File: src/rtl/interp_pkg.sv
// Constants and sample type shared by the input selector, sample buffer and interpolation datapath.
package interp_pkg;
    localparam int SAMPLE_W      = 14;
    localparam int TAP_N         = 4;
    localparam int DEFAULT_DEPTH = 8;

    typedef logic signed [SAMPLE_W-1:0] sample_t;
endpackage

File: src/rtl/interp_buffer_ctrl.sv
// Pointer, occupancy and flag control for the interpolator sample ring.
// Optional sticky dropped-write flag enabled by INTERP_SAMPLE_BUFFER_OVF_EN.
module interp_buffer_ctrl
    import interp_pkg::*;
#(
    parameter  int DEPTH = DEFAULT_DEPTH,
    localparam int PTR_W = $clog2(DEPTH),
    localparam int CNT_W = $clog2(DEPTH + 1)
) (
    input  logic             i_clk,
    input  logic             i_rst,
    input  logic             i_clear,
    input  logic             i_wr_en,
    input  logic             i_rd_adv,
    output logic             o_mem_we,
    output logic [PTR_W-1:0] o_wr_ptr,
    output logic [PTR_W-1:0] o_rd_ptr,
    output logic             o_window_valid,
    output logic             o_full,
    output logic             o_empty
`ifdef INTERP_SAMPLE_BUFFER_OVF_EN
    ,
    output logic             o_overflow
`endif
);
    localparam logic [CNT_W-1:0] TAP_CNT   = CNT_W'(TAP_N);
    localparam logic [CNT_W-1:0] DEPTH_CNT = CNT_W'(DEPTH);

    logic [PTR_W-1:0] r_wr_ptr;
    logic [PTR_W-1:0] r_rd_ptr;
    logic [CNT_W-1:0] r_count;
    logic             w_adv_ok;
    logic             w_wr_ok;

    assign w_adv_ok = i_rd_adv && (r_count >= TAP_CNT);
    // When full, a simultaneous advance frees the slot WR_PTR points at.
    assign w_wr_ok  = i_wr_en && ((r_count < DEPTH_CNT) || w_adv_ok);

    always_ff @(posedge i_clk or posedge i_rst) begin
        if (i_rst) begin
            r_wr_ptr <= '0;
            r_rd_ptr <= '0;
            r_count  <= '0;
        end else if (i_clear) begin
            r_wr_ptr <= '0;
            r_rd_ptr <= '0;
            r_count  <= '0;
        end else begin
            if (w_wr_ok)
                r_wr_ptr <= r_wr_ptr + 1'b1;
            if (w_adv_ok)
                r_rd_ptr <= r_rd_ptr + 1'b1;
            if (w_wr_ok && !w_adv_ok)
                r_count <= r_count + 1'b1;
            else if (w_adv_ok && !w_wr_ok)
                r_count <= r_count - 1'b1;
        end
    end

`ifdef INTERP_SAMPLE_BUFFER_OVF_EN
    logic r_overflow;

    // Survives CLEAR so software can see a drop that preceded a flush.
    always_ff @(posedge i_clk or posedge i_rst) begin
        if (i_rst)
            r_overflow <= 1'b0;
        else if (i_wr_en && !w_wr_ok && !i_clear)
            r_overflow <= 1'b1;
    end

    assign o_overflow = r_overflow;
`endif

    assign o_mem_we       = w_wr_ok && !i_clear;
    assign o_wr_ptr       = r_wr_ptr;
    assign o_rd_ptr       = r_rd_ptr;
    assign o_window_valid = (r_count >= TAP_CNT);
    assign o_full         = (r_count == DEPTH_CNT);
    assign o_empty        = (r_count == '0);
endmodule

File: src/rtl/interp_sample_buffer.sv
// Circular sample store presenting a TAP_N-sample sliding window to the interpolator.
// Optional o_overflow port enabled by INTERP_SAMPLE_BUFFER_OVF_EN.
module interp_sample_buffer
    import interp_pkg::*;
#(
    parameter  int DEPTH = DEFAULT_DEPTH,
    localparam int PTR_W = $clog2(DEPTH)
) (
    input  logic                i_clk,
    input  logic                i_rst,
    input  logic                i_clear,
    input  logic                i_wr_en,
    input  logic [SAMPLE_W-1:0] i_data_in,
    input  logic                i_rd_adv,
    output logic [SAMPLE_W-1:0] o_tap_0,
    output logic [SAMPLE_W-1:0] o_tap_1,
    output logic [SAMPLE_W-1:0] o_tap_2,
    output logic [SAMPLE_W-1:0] o_tap_3,
    output logic                o_window_valid,
    output logic                o_full,
    output logic                o_empty
`ifdef INTERP_SAMPLE_BUFFER_OVF_EN
    ,
    output logic                o_overflow
`endif
);
    logic             w_mem_we;
    logic [PTR_W-1:0] w_wr_ptr;
    logic [PTR_W-1:0] w_rd_ptr;
    sample_t          r_mem [DEPTH];
    sample_t          w_tap [TAP_N];

    interp_buffer_ctrl #(.DEPTH(DEPTH)) u_ctrl (
        .i_clk          (i_clk),
        .i_rst          (i_rst),
        .i_clear        (i_clear),
        .i_wr_en        (i_wr_en),
        .i_rd_adv       (i_rd_adv),
        .o_mem_we       (w_mem_we),
        .o_wr_ptr       (w_wr_ptr),
        .o_rd_ptr       (w_rd_ptr),
        .o_window_valid (o_window_valid),
        .o_full         (o_full),
        .o_empty        (o_empty)
`ifdef INTERP_SAMPLE_BUFFER_OVF_EN
        ,
        .o_overflow     (o_overflow)
`endif
    );

    always_ff @(posedge i_clk or posedge i_rst) begin
        if (i_rst) begin
            for (int i = 0; i < DEPTH; i++)
                r_mem[i] <= '0;
        end else if (w_mem_we) begin
            r_mem[w_wr_ptr] <= sample_t'(i_data_in);
        end
    end

    // Taps are read straight from registered state; index wraps with the pointer width.
    for (genvar k = 0; k < TAP_N; k++) begin : g_tap
        assign w_tap[k] = r_mem[w_rd_ptr + PTR_W'(k)];
    end

    assign o_tap_0 = w_tap[0];
    assign o_tap_1 = w_tap[1];
    assign o_tap_2 = w_tap[2];
    assign o_tap_3 = w_tap[3];
endmodule

File: config.mk
export PLATFORM = ihp-sg13g2
export DESIGN_NAME = interp_sample_buffer
export DESIGN_NICKNAME = d
export VERILOG_FILES = /design/src/rtl/interp_pkg.sv /design/src/rtl/interp_buffer_ctrl.sv /design/src/rtl/interp_sample_buffer.sv
export SDC_FILE = /design/constraint.sdc
export NUM_CORES = 1
export LEC_CHECK = 0
export ABC_AREA = 1
export BUFFER_PORTS_ARGS = -buffer_cell sg13g2_buf_2
export CAP_MARGIN = 20
export CORE_ASPECT_RATIO = 0.8
export CORE_UTILIZATION = 60
export CTS_CLUSTER_SIZE = 5
export DETAILED_ROUTE_END_ITERATION = 7
export PLACE_DENSITY = 0.82
export SETUP_SLACK_MARGIN = 0.3
export SLEW_MARGIN = 20
export SYNTH_ARGS = -nofsm -noshare
export SYNTH_HDL_FRONTEND = slang
export SYNTH_SLANG_ARGS = --single-unit
File: constraint.sdc
create_clock -name i_clk -period 4.3 [get_ports i_clk]
set_input_delay 0.215 -clock i_clk [delete_from_list [all_inputs] [get_ports i_clk]]
set_output_delay 0.215 -clock i_clk [all_outputs]
set_load 0.03 [all_outputs]
## After elaboration in Yosys (flattened, before gate mapping)

Index checks and enable logic that the tools add are counted.

- Register bits after elaboration: 122
- Output and inout port bits: 59
- Logic and storage cells: 67

- $add $sub $neg: 6
- Order comparisons: 8
- Equal/unequal tests: 1
- Muxes and demuxes: 22
- Bitwise operators: 5
- Reduce and logical (&&, ||, !) cells: 14

Operators with widths:

| cell | count |
|---|---|
| 14-bit binary-select mux with 3-bit select | 4 |
| 14-bit 2-to-1 mux | 9 |
| 112-bit bitwise mux | 1 |
| 14-bit demux with 3-bit select | 1 |
| 4-bit greater-or-equal comparator, second input constant | 5 |
| 3-bit NOT with 4-bit output | 5 |
| 3-bit 2-to-1 mux | 4 |
| 4-bit 2-to-1 mux | 3 |
| 3-bit by 1-bit adder with 3-bit output, second input constant | 2 |
| 3-bit by 2-bit adder with 3-bit output, second input constant | 2 |
| 1-bit logical AND | 6 |
| 4-bit by 1-bit adder with 4-bit output, second input constant | 1 |
| 4-bit == test, second input constant | 1 |
| 4-bit by 3-bit greater-or-equal comparator with 1-bit output, second input constant | 1 |
| 4-bit logical NOT | 1 |
| 4-bit by 1-bit less-than comparator with 1-bit output, second input constant | 1 |
| 4-bit less-than comparator, second input constant | 1 |
| 2-bit nonzero test | 2 |
| 4-bit by 1-bit subtractor with 4-bit output, second input constant | 1 |
| 1-bit logical NOT | 3 |
| 3-bit nonzero test | 1 |
| 1-bit logical OR | 1 |

## Depth between registers and ports, before layout

Gate-level depths: netlist of run 1.

- Depth after elaboration: 9
- Mapped depth: 12
- Gate-level depth less buffers: 11

## Cells and area by module

Synthesis of run 1 repeated with hierarchy kept, for this count alone.

- Cell total of the unflattened synthesis: 1,325
- Area total of the unflattened synthesis: 15,237.3 um^2

By module, submodules not included:

| module | instances | cells an instance | area each (um^2) |
|---|---|---|---|
| interp_sample_buffer | 1 | 1,243 | 14,141.4 |
| interp_buffer_ctrl | 1 | 82 | 1,095.9 |

## Least setup slack after synthesis of run 1

No wires, ideal clock.

- Kind: register to output
- Start: register u_ctrl.r_rd_ptr[1] (netlist: u_ctrl.o_rd_ptr[1])
- End: output port o_tap_1[10]
- Arrival time: 1,041 ps
- Required time: 4,085 ps
- Slack: 3,044 ps
- Stages on the path, launching flop included: 8
- Path buffers: 3
- Cell sequence: dfrbpq_1 -> buf_4 -> nand2_1 -> nor2b_1 -> buf_2 -> buf_4 -> mux2_1 -> o21ai_1

- Cells in the longest elaborated chain, start to end: 5

RTL lines:

| what | line | text |
|---|---|---|
| from (decl) | interp_buffer_ctrl.sv:30 | `logic [PTR_W-1:0] r_rd_ptr;` |
| from (signal assigned) | interp_buffer_ctrl.sv:52 | `r_rd_ptr <= r_rd_ptr + 1'b1;` |
| 3-bit by 1-bit adder with 3-bit output | interp_sample_buffer.sv:62 | `assign w_tap[k] = r_mem[w_rd_ptr + PTR_W'(k)];` |
| 3-bit NOT with 4-bit output (not written as such) | interp_sample_buffer.sv:62 |  |
| 14-bit binary-select mux with 3-bit select | interp_sample_buffer.sv:62 |  |
| 14-bit 2-to-1 mux (not written as such) (2 in series) | interp_sample_buffer.sv:62 |  |
| to (decl) | interp_sample_buffer.sv:16 | `output logic [SAMPLE_W-1:0] o_tap_1,` |

No other way between the ends. The select of a mux whose other input is x is not followed.

## Final worst setup path of run 1

- Start: register u_ctrl.r_rd_ptr[0] (netlist: u_ctrl.o_rd_ptr[0])
- End: output port o_tap_3[6]

- Cells in the longest elaborated chain, start to end: 5

RTL lines:

| what | line | text |
|---|---|---|
| 3-bit by 2-bit adder with 3-bit output | interp_sample_buffer.sv:62 |  |
| 3-bit NOT with 4-bit output (not written as such) | interp_sample_buffer.sv:62 |  |
| 14-bit binary-select mux with 3-bit select | interp_sample_buffer.sv:62 |  |
| 14-bit 2-to-1 mux (not written as such) (2 in series) | interp_sample_buffer.sv:62 |  |
| to (decl) | interp_sample_buffer.sv:18 | `output logic [SAMPLE_W-1:0] o_tap_3,` |

No other way between the ends. The select of a mux whose other input is x is not followed.

==> impl_metrics.csv, run 1 <==
group,metric,value,unit
global_route,grt_max_degree,17,
clocking,cts_setup_buffers,0,
outcome,outcome,"finished, violations left",
pwr,vdd_drop_max,4.859,mV
place,postPlaceCellArea,14770,sq um
routing,vias_per_cell,6.517,
floorplanning,core-area,23450,sq um
setup_path,arrival,2.31,ns
outcome,violations,"max-fanout violations",
timing,timing.slew.headroom,0.8472,
routing,via_count,8062,
setup_path,cp-start-kind,"register",
synth,synth_flop_cell,"dfrbpq_1",
min_path,holdPathEnd,"u_ctrl.o_wr_ptr[0]",
routing,metal4WireLength,1962,microns
clocking,ctsHoldBuffers,1,
cells_and_area,drive_gt1_frac,0.1188,
floorplanning,start_util,0.6099,
cells_and_area,area_delta_synth_final,14.15,%
timing,final-hold-violation-count,0,
place,dp_cells,1181,
global_route,grt_pass1_wl,52110,microns
floorplanning,rows,36,
min_path,holdPathStages,3,
timing,worst_pin_slew,0.3831,ns
run,cap_violations,0,
synth,yosysSeqAreaShare,0.4179,
cells_and_area,nFillCells,1179,
clocking,cts_htree_levels,5,
cells_and_area,multi_input_area,6780,sq um
pwr,p_leak,545.6,nW
place,numPortBuffers,77,
timing,finalClockSkew,0.004390,ns
pwr,powerDensity,338.0,nW/um^2
global_route,antenna_found_initial,0,
timing,setup_tns,0,ns
clocking,cts_tree,"done",
synth,synth_area_leaders,"dfrbpq_1 42%, o21ai_1 18%, nand2_1 17%",
routing,wl,33910,microns
timing,grt_setup_unrepaired,"false",
min_path,hp-start,"i_wr_en",
routing,postRouteAntennaNets,0,
setup_path,worstPathRequired,4.09,ns
floorplanning,dieArea,35930,sq um
clocking,cts_buffers,49,
global_route,grt-ovfl-total,0,
place,dpl.hpwl,26030,microns
synth,syn_inst,1074,
synth,syn_area,14300,sq um
cells_and_area,layout.cells.non_filler,1237,
cells_and_area,design_area,16320,sq um
timing,max_freq,395.3,MHz
routing,drcViolationCount,0,
floorplanning,tap_cells,0,
min_path,hp-class,"primary input to register",
synth,ys_warn_count,1,
clocking,cts-root-buf,"buf_8",
cells_and_area,antenna_cells,0,
cells_and_area,seq_area,5977,sq um
setup_path,r2r_slack,2.53,ns
routing,wl_metal2,14130,microns
cells_and_area,nNetsFinal,1252,
synth,synth_fp_nets,1093,
global_route,grt_pass1_vias,7798,
synth,synth_cell_types,22,
clocking,clock-sinks,122,
floorplanning,die_h,173.1,microns
global_route,grt.total_usage,0.1244,
setup_path,r2r_cells,8,
routing,dr.pass1.iters,5,
timing,drv_slew,0,
synth,avgSynthCellArea,13.32,sq um
clocking,cts_repair_resize_count,0,
floorplanning,fp.dieW,207.6,microns
floorplanning,num_io_pins,78,
routing,wl_per_cell,27.41,microns
setup_path,cp_max_fo,8,
synth,yosysTopAreaCell,"dfrbpq_1",
place,place_congestion,0.5220,
clocking,clock_path_buffers,3,
setup_path,r2r-start,"u_ctrl.r_count[3]",
timing,setup_viol,0,
setup_path,criticalPathCategory,"register to output port",
timing,post-route-period-util,0.5883,
routing,dr.first_iter.drc_count,672,
setup_path,worst_setup_path_end_kind,"output port",
clocking,clk_pin_slew,0.02,ns
synth,synth_top_area_frac,0.4179,
synth,ys_ff_latch,122,
routing,wl_metal3,17610,microns
setup_path,r2r-end,"r_mem[18]",
timing,drv_fanout,1,
clocking,worstSkewPairLatency,0.36,ns
timing,finalCriticalPeriod,2.530,ns
==> critical path: stages (launching register included) <==
cell and delay, ns:
dfrbpq_1 0.27, buf_1 0.19, buf_1 0.20, buf_1 0.17, buf_1 0.17, buf_1 0.18, buf_1 0.23, nand2_1 0.11
o21ai_1 0.09, mux2_1 0.15, o21ai_1 0.06, buf_2 0.13
==> where the power goes <==
part	internal (mW)	switching [mW]	total, mW
combinational	0.660	1.29	1.95
sequential	1.88	0.124	2.00
clock	1.10	0.455	1.56
total	3.65	1.87	5.52
==> cell type report <==
cell class                      instances  area share
Sequential cell                       122      0.3661
Timing Repair Buffer                  185     0.09136
Inverter                               97     0.03301
Clock inverter                          6    0.002001
Clock buffer                           49     0.09214
Multi-Input combinational cell        778      0.4154
==> layer usage <==
metal / share of wire / track usage
Metal5: 0.0061 / 0
Metal4: 0.058 / 0.001919
Metal3: 0.52 / 0.2365
Metal2: 0.42 / 0.2595
==> Yosys cell counts (3+ instances only) <==
| cell | n |
|---|---|
| nor2_2 | 5 |
| o21ai_1 | 291 |
| a22oi_1 | 31 |
| nor2_1 | 9 |
| dfrbpq_1 | 122 |
| buf_8 | 16 |
| nand3_1 | 33 |
| nand2_2 | 11 |
| buf_2 | 26 |
| nand2b_1 | 28 |
| a21oi_1 | 5 |
| nor3_1 | 4 |
| mux2_1 | 26 |
| buf_1 | 16 |
| buf_4 | 19 |
| inv_1 | 93 |
| inv_2 | 3 |
| nand2_1 | 330 |
==> sequential cells by signal (all words and copies together), names as in the netlist <==
name             flops
r_mem              112
u_ctrl.r_count       4
u_ctrl.o_rd_ptr      3
u_ctrl.o_wr_ptr      3
==> logic make-up after synthesis <==
family,count (synthesis),synth area share
and+or+nand+nor,422,0.2267
AOI/OAI and AO/OA,328,0.2123
xor gates and xnor gates,2,0.002030
DFF,122,0.4179
muxes,26,0.03299
buffers and inverters,174,0.1080
==> cell usage in the layout (no fill, tap or decap), drive strengths merged <==
cell type	count
a21oi	6
a22oi	31
buf	233
dfrbpq	122
dlygate4sd3	1
inv	103
mux2	26
nand2	341
nand2b	28
nand3	33
nor2	14
nor2b	2
nor3	4
o21ai	291
xnor2	2
==> through the flow <==
stage          hold slack, ns  utilization  power (mW)  setup slack, ns
3_3_place_gp           0.2770       0.6299       3.879            2.325
5_1_grt               0.09962       0.6961       5.771            1.604
4_1_cts               0.09106       0.6961       5.490            1.820
3_5_place_dp           0.2815       0.6299       3.929            2.259
6_report               0.1061       0.6961       5.518            1.770
2_1_floorplan          0.2667            -       3.373            1.788
==> worst max path at each step <==
stage | startpoint | endpoint | slack (ns) | depth (start not counted)
2_1_floorplan | i_rst | r_mem[0] | 1.79 | 1
3_3_place_gp | u_ctrl.o_rd_ptr[0] | o_tap_1[6] | 2.32 | 10
3_5_place_dp | u_ctrl.o_rd_ptr[0] | o_tap_3[6] | 2.26 | 11
4_1_cts | u_ctrl.o_rd_ptr[0] | o_tap_3[6] | 1.82 | 11
5_1_grt | u_ctrl.o_rd_ptr[0] | o_tap_3[6] | 1.60 | 11
6_report | u_ctrl.o_rd_ptr[0] | o_tap_3[6] | 1.77 | 11
Note: power is estimated with default switching activity, not from simulation.
==> run 2, diff against run 1 <==
--- a/config.mk
+++ b/config.mk
@@ -9,10 +9,10 @@
 export BUFFER_PORTS_ARGS = -buffer_cell sg13g2_buf_2
 export CAP_MARGIN = 20
 export CORE_ASPECT_RATIO = 0.8
-export CORE_UTILIZATION = 60
+export CORE_UTILIZATION = 55
 export CTS_CLUSTER_SIZE = 5
 export DETAILED_ROUTE_END_ITERATION = 7
-export PLACE_DENSITY = 0.82
+export PLACE_DENSITY = 0.79
 export SETUP_SLACK_MARGIN = 0.3
 export SLEW_MARGIN = 20
 export SYNTH_ARGS = -nofsm -noshare
==> constraint.sdc (replaced) <==
create_clock -name i_clk -period 2.2 [get_ports i_clk]
set_input_delay 0.11 -clock i_clk [delete_from_list [all_inputs] [get_ports i_clk]]
set_output_delay 0.11 -clock i_clk [all_outputs]
set_load 0.03 [all_outputs]
==> impl_metrics.csv, run 2 (synthesized netlist as in run 1, its figures left out) <==
group,metric,value,unit
setup_path,cp-start-kind,"register",
pwr,vdd_drop_max,17.36,mV
floorplanning,start_util,0.5681,
timing,grt_setup_unrepaired,"true",
floorplanning,core-area,25170,sq um
floorplanning,fp.dieW,215.3,microns
clocking,cts-root-buf,"buf_8",
min_path,hp-class,"primary input to register",
clocking,clock-sinks,122,
global_route,grt-ovfl-total,0,
clocking,cts_htree_levels,5,
timing,worst_pin_slew,0.3560,ns
pwr,switching_share,0.3354,
global_route,grt_pass1_wl,51090,microns
routing,vias_per_cell,6.454,
timing,finalClockSkew,0.004926,ns
floorplanning,rows,37,
timing,drv_fanout,1,
clocking,clk_pin_slew,0.03,ns
floorplanning,tap_cells,0,
place,numPortBuffers,77,
pwr,p_int,7.219,mW
setup_path,worstPathRequired,2.09,ns
pwr,powerDensity,653.3,nW/um^2
pwr,p_comb_frac,0.360,
routing,wl,33350,microns
routing,postRouteAntennaNets,0,
global_route,antenna_found_initial,0,
pwr,switchingPower,3.643,mW
cells_and_area,drive_gt1_frac,0.1481,
global_route,grt_max_degree,17,
timing,timing.slew.headroom,0.8580,
setup_path,arrival,1.72,ns
pwr,clkPwrFrac,0.280,
routing,drcViolationCount,0,
cells_and_area,layout.cells.non_filler,1256,
place,dpl.hpwl,25220,microns
outcome,outcome,"finished, violations left",
timing,setup_tns,0,ns
cells_and_area,nNetsFinal,1271,
timing,drv_slew,0,
routing,via_count,8106,
pwr,power_frac_seq,0.360,
floorplanning,die_h,179.2,microns
cells_and_area,largest_register,"r_mem",
pwr,p_leak,643.1,nW
place,place_congestion,0.4915,
cells_and_area,area_delta_synth_final,16.27,%
routing,dr.pass1.iters,5,
cells_and_area,layout_common_cells,"330 x nand2_1, 291 x o21ai_1, 120 x dfrbpq_1, 101 x buf_2, 98 x inv_1",
floorplanning,num_io_pins,78,
outcome,violations,"max-fanout violations",
clocking,worstSkewPairLatency,0.37,ns
routing,wl_per_cell,26.56,microns
routing,dr.first_iter.drc_count,611,
timing,max_freq,546.3,MHz
setup_path,worst_setup_path_end_kind,"output port",
clocking,cts_buffers,49,
cells_and_area,antenna_cells,0,
run,cap_violations,0,
cells_and_area,largest_reg_flops,112,
global_route,grt.total_usage,0.1152,
timing,post-route-period-util,0.8321,
place,dp_cells,1193,
floorplanning,dieArea,38580,sq um
timing,setup_viol,0,
clocking,clock_path_buffers,3,
setup_path,cp_max_fo,8,
cells_and_area,top_regs,"r_mem (112), u_ctrl.r_count (4)",
timing,finalCriticalPeriod,1.831,ns
setup_path,criticalPathCategory,"register to output port",
cells_and_area,final_common_cell,"nand2_1",
timing,final-hold-violation-count,0,
global_route,grt_pass1_vias,7804,
clocking,cts_tree,"done",
==> run 2: power groups by stage <==
stage	Clock, mW	Sequential, mW	Combinational, mW
after global routing	3.16	3.95	4.24
after CTS	3.04	3.91	3.83
after floorplan	0	3.84	2.75
after global placement	0	3.91	3.67
after detailed placement	0	3.92	3.74
final	3.04	3.91	3.91
==> run 2: metal layers <==
layer / up-vias / track usage / wire (microns)
Metal5: - / 0 / 90
Metal1: 3990 / - / -
Metal4: 11 / 0.002424 / 1742
Metal3: 341 / 0.2044 / 16190
Metal2: 3764 / 0.2590 / 15330
==> run 2: cell type report <==
cell class	instances	area (sq um)
Clock buffer	49	1504
Clock inverter	6	32.66
Fill cell	1277	8548
Inverter	97	540.7
Multi-Input combinational cell	778	6788
Sequential cell	122	5980
Timing Repair Buffer	204	1782
==> run 2: what timing repair did <==
action                                  4_1_cts  5_1_grt
hold endpoints to repair                      8        0
hold buffers                                  3        0
setup buffers                                 4        1
pin swaps                                     2        2
resized for setup                            17       21
endpoints found under the setup margin       34       48
==> run 2: critical path: stages (launching register included) <==
cell and delay [ns]:
dfrbpq_2 0.22, nand2_1 0.09, nor2b_2 0.16, buf_2 0.11, buf_1 0.14, buf_8 0.12
mux2_1 0.16, o21ai_1 0.19, buf_2 0.18
==> run 2: through the flow <==
stage	total power, mW	area (sq um)	hold WS [ns]	util	setup WS [ns]
floorplan	6.581	14300	0.1687	-	0.8119
global placement	7.581	14880	0.2696	0.5912	0.5710
detailed placement	7.660	14880	0.2679	0.5912	0.5099
CTS	10.77	16540	0.03003	0.6569	0.2961
global route	11.36	16630	0.04251	0.6605	0.2607
finish	10.86	16630	0.05864	0.6605	0.3695
==> run 2: path summary, 6_finish.rpt <==
check | start | end | slack, ns | cells past startpoint
max in group asynchronous | i_rst | r_mem[27] | 1.16 | 6
min in group asynchronous | i_rst | r_mem[50] | 0.39 | 3
setup reg to reg | u_ctrl.r_count[3] | r_mem[14] | 0.63 | 8
setup / recovery | u_ctrl.o_rd_ptr[1] | o_tap_3[7] | 0.37 | 8
hold reg to reg | r_mem[26] | r_mem[26] | 0.29 | 2
hold / removal | i_data_in[13] | r_mem[97] | 0.06 | 3
==> run 3, diff against run 2 <==
--- a/config.mk
+++ b/config.mk
@@ -9,10 +9,10 @@
 export BUFFER_PORTS_ARGS = -buffer_cell sg13g2_buf_2
 export CAP_MARGIN = 20
 export CORE_ASPECT_RATIO = 0.8
-export CORE_UTILIZATION = 55
+export CORE_UTILIZATION = 60
 export CTS_CLUSTER_SIZE = 5
 export DETAILED_ROUTE_END_ITERATION = 7
-export PLACE_DENSITY = 0.79
+export PLACE_DENSITY = 0.82
 export SETUP_SLACK_MARGIN = 0.3
 export SLEW_MARGIN = 20
 export SYNTH_ARGS = -nofsm -noshare
==> constraint.sdc (replaced) <==
create_clock -name i_clk -period 1.8 [get_ports i_clk]
set_input_delay 0.09 -clock i_clk [delete_from_list [all_inputs] [get_ports i_clk]]
set_output_delay 0.09 -clock i_clk [all_outputs]
set_load 0.03 [all_outputs]
==> impl_metrics.csv, run 3 (synthesized netlist as in run 1, its figures left out) <==
group,metric,value,unit
outcome,outcome,"finished, violations left",
outcome,violations,"max-fanout violations",
cells_and_area,final_util,0.8277,
setup_path,cp-start-kind,"register",
timing,drv_slew,0,
routing,drcViolationCount,0,
min_path,hp-class,"primary input to register",
setup_path,crit_family,"buffers and inverters",
cells_and_area,area_delta_synth_final,35.71,%
timing,drv_fanout,1,
cells_and_area,largest_reg_flops,112,
floorplanning,start_util,0.6099,
floorplanning,num_io_pins,78,
timing,max_freq,557.2,MHz
global_route,grt-ovfl-total,0,
pwr,p_leak,498.5,nW
place,postPlaceCellArea,15060,sq um
setup_path,criticalPathCategory,"register to output port",
cells_and_area,final_common_cell,"nand2_1",
cells_and_area,layout.cells.non_filler,1347,
setup_path,max_stage_delay,0.22,ns
clocking,cts_tree,"done",
floorplanning,tap_cells,0,
cells_and_area,layout_common_cells,"294 x nand2_1, 291 x o21ai_1, 119 x dfrbpq_1, 105 x buf_1, 95 x inv_1",
floorplanning,fp.dieW,207.6,microns
routing,via_count,10720,
timing,post-route-period-util,0.9970,
routing,wl,54670,microns
global_route,grt_pass1_vias,9013,
pwr,vdd_drop_max,18.92,mV
routing,wl_per_cell,40.59,microns
routing,vias_per_cell,7.958,
cells_and_area,nNetsFinal,1362,
cells_and_area,nFillCells,661,
place,dp_slack,0.2034,ns
place,dp_cells,1214,
setup_path,slowest_stage,"dfrbpq_2",
cells_and_area,top_regs,"r_mem (112), u_ctrl.r_count (4)",
timing,finalCriticalPeriod,1.795,ns
cells_and_area,drive_gt1_frac,0.2383,
setup_path,worstPathRequired,1.71,ns
floorplanning,die_h,173.1,microns
setup_path,cp_common_cell,"buf_16",
timing,worst_slack,0.005422,ns
timing,setup_viol,0,
routing,dr.first_iter.drc_count,1621,
cells_and_area,design_area,19410,sq um
setup_path,arrival,1.70,ns
clocking,cts-root-buf,"buf_8",
global_route,grt.total_usage,0.1641,
timing,timing.slew.headroom,0.8625,
run,cap_violations,0,
place,numPortBuffers,77,
cells_and_area,seq_area,5982,sq um
setup_path,worst_setup_path_end_kind,"output port",
routing,dr.pass1.iters,5,
setup_path,cp_max_fo,7,
timing,finalClockSkew,0.006685,ns
cells_and_area,antenna_cells,0,
cells_and_area,largest_register,"r_mem",
cells_and_area,multi_input_area,7016,sq um
timing,worst_pin_slew,0.3448,ns
floorplanning,dieArea,35930,sq um
clocking,clk_pin_slew,0.02,ns
global_route,grt_max_degree,17,
global_route,antenna_found_initial,0,
clocking,cts_buffers,49,
clocking,clock_path_buffers,3,
setup_path,crit_chain,"buf_2 -> buf_8 -> buf_16 -> buf_16 -> buf_16 -> buf_1 -> o21ai_1 -> nand2_1 -> o21ai_1 -> nand2b_1 -> buf_8",
place,place_congestion,0.5279,
clocking,cts_htree_levels,5,
floorplanning,rows,36,
pwr,powerDensity,834.4,nW/um^2
setup_path,worstPathBufferInverterCount,7,
routing,postRouteAntennaNets,0,
timing,final-hold-violation-count,0,
global_route,grt_pass1_wl,67510,microns
place,dpl.hpwl,26610,microns
floorplanning,core-area,23450,sq um
clocking,clock-sinks,122,
clocking,worstSkewPairLatency,0.38,ns
timing,grt_setup_unrepaired,"true",
==> run 3: changes by cell type in the layout (fill, tap and decap cells not counted), sizes merged <==
| cell | before | now |
|---|---|---|
| buf | 250 | 341 |
==> run 3: final timing paths <==
kind                                     from    endpoint  slack (ns)  cells past startpoint
max                        u_ctrl.o_rd_ptr[0]  o_tap_0[9]       0.005                     11
min                              i_data_in[7]   r_mem[77]        0.04                      3
max reg2reg                 u_ctrl.r_count[3]    r_mem[2]        0.29                      7
min reg2reg                         r_mem[77]   r_mem[77]        0.29                      2
max in group asynchronous               i_rst    r_mem[1]        0.64                      6
min in group asynchronous               i_rst  r_mem[107]        0.38                      3
==> run 3: worst register-to-register path: stages, from the launching register on <==
cell,delay (ns)
dfrbpq_1,0.24
nand2_1,0.08
nand2_2,0.10
nor3_1,0.19
nand2_1,0.31
buf_1,0.25
nand2_1,0.11
o21ai_1,0.10
==> run 3: report_power, final <==
part	total (mW)	internal, mW	switching (mW)
clock network	3.87	2.64	1.23
registers	4.90	4.49	0.402
logic	7.42	3.25	4.17
==> run 3: metal layers <==
layer / vias up / wire, microns / global-route usage
Metal4: 130 / 10620 / 0.02639
Metal3: 1540 / 22450 / 0.2593
Metal5: - / 1076 / 0.002266
Metal1: 4181 / - / -
Metal2: 4869 / 20530 / 0.3811
==> run 3: what timing repair did <==
item | CTS | global route
gates resized for setup | 194 | 117
setup buffers | 44 | 31
cloned | 0 | 0
hold endpoints to repair | 10 | 0
pin swaps | 45 | 46
hold buffers | 3 | 0
setup endpoints to repair | 56 | 110
==> run 3: final cells by class <==
cell class	instances	share of cell area
clock buffers	49	0.07750
clock inverters	6	0.001683
inverters	97	0.02926
multi-input cells	778	0.3615
flip-flops and latches	122	0.3082
repair buffers	295	0.2218
==> run 3: stage by stage <==
step / hold slack (ns) / setup TNS [ns] / power [mW]
after floorplan: 0.1487 / 0 / 8.044
after global placement: 0.2609 / 0 / 9.347
after detailed placement: 0.2609 / 0 / 9.468
after CTS: 0.02387 / 0 / 14.44
after global routing: 0.04475 / -0.06550 / 16.57
final: 0.04302 / 0 / 16.19
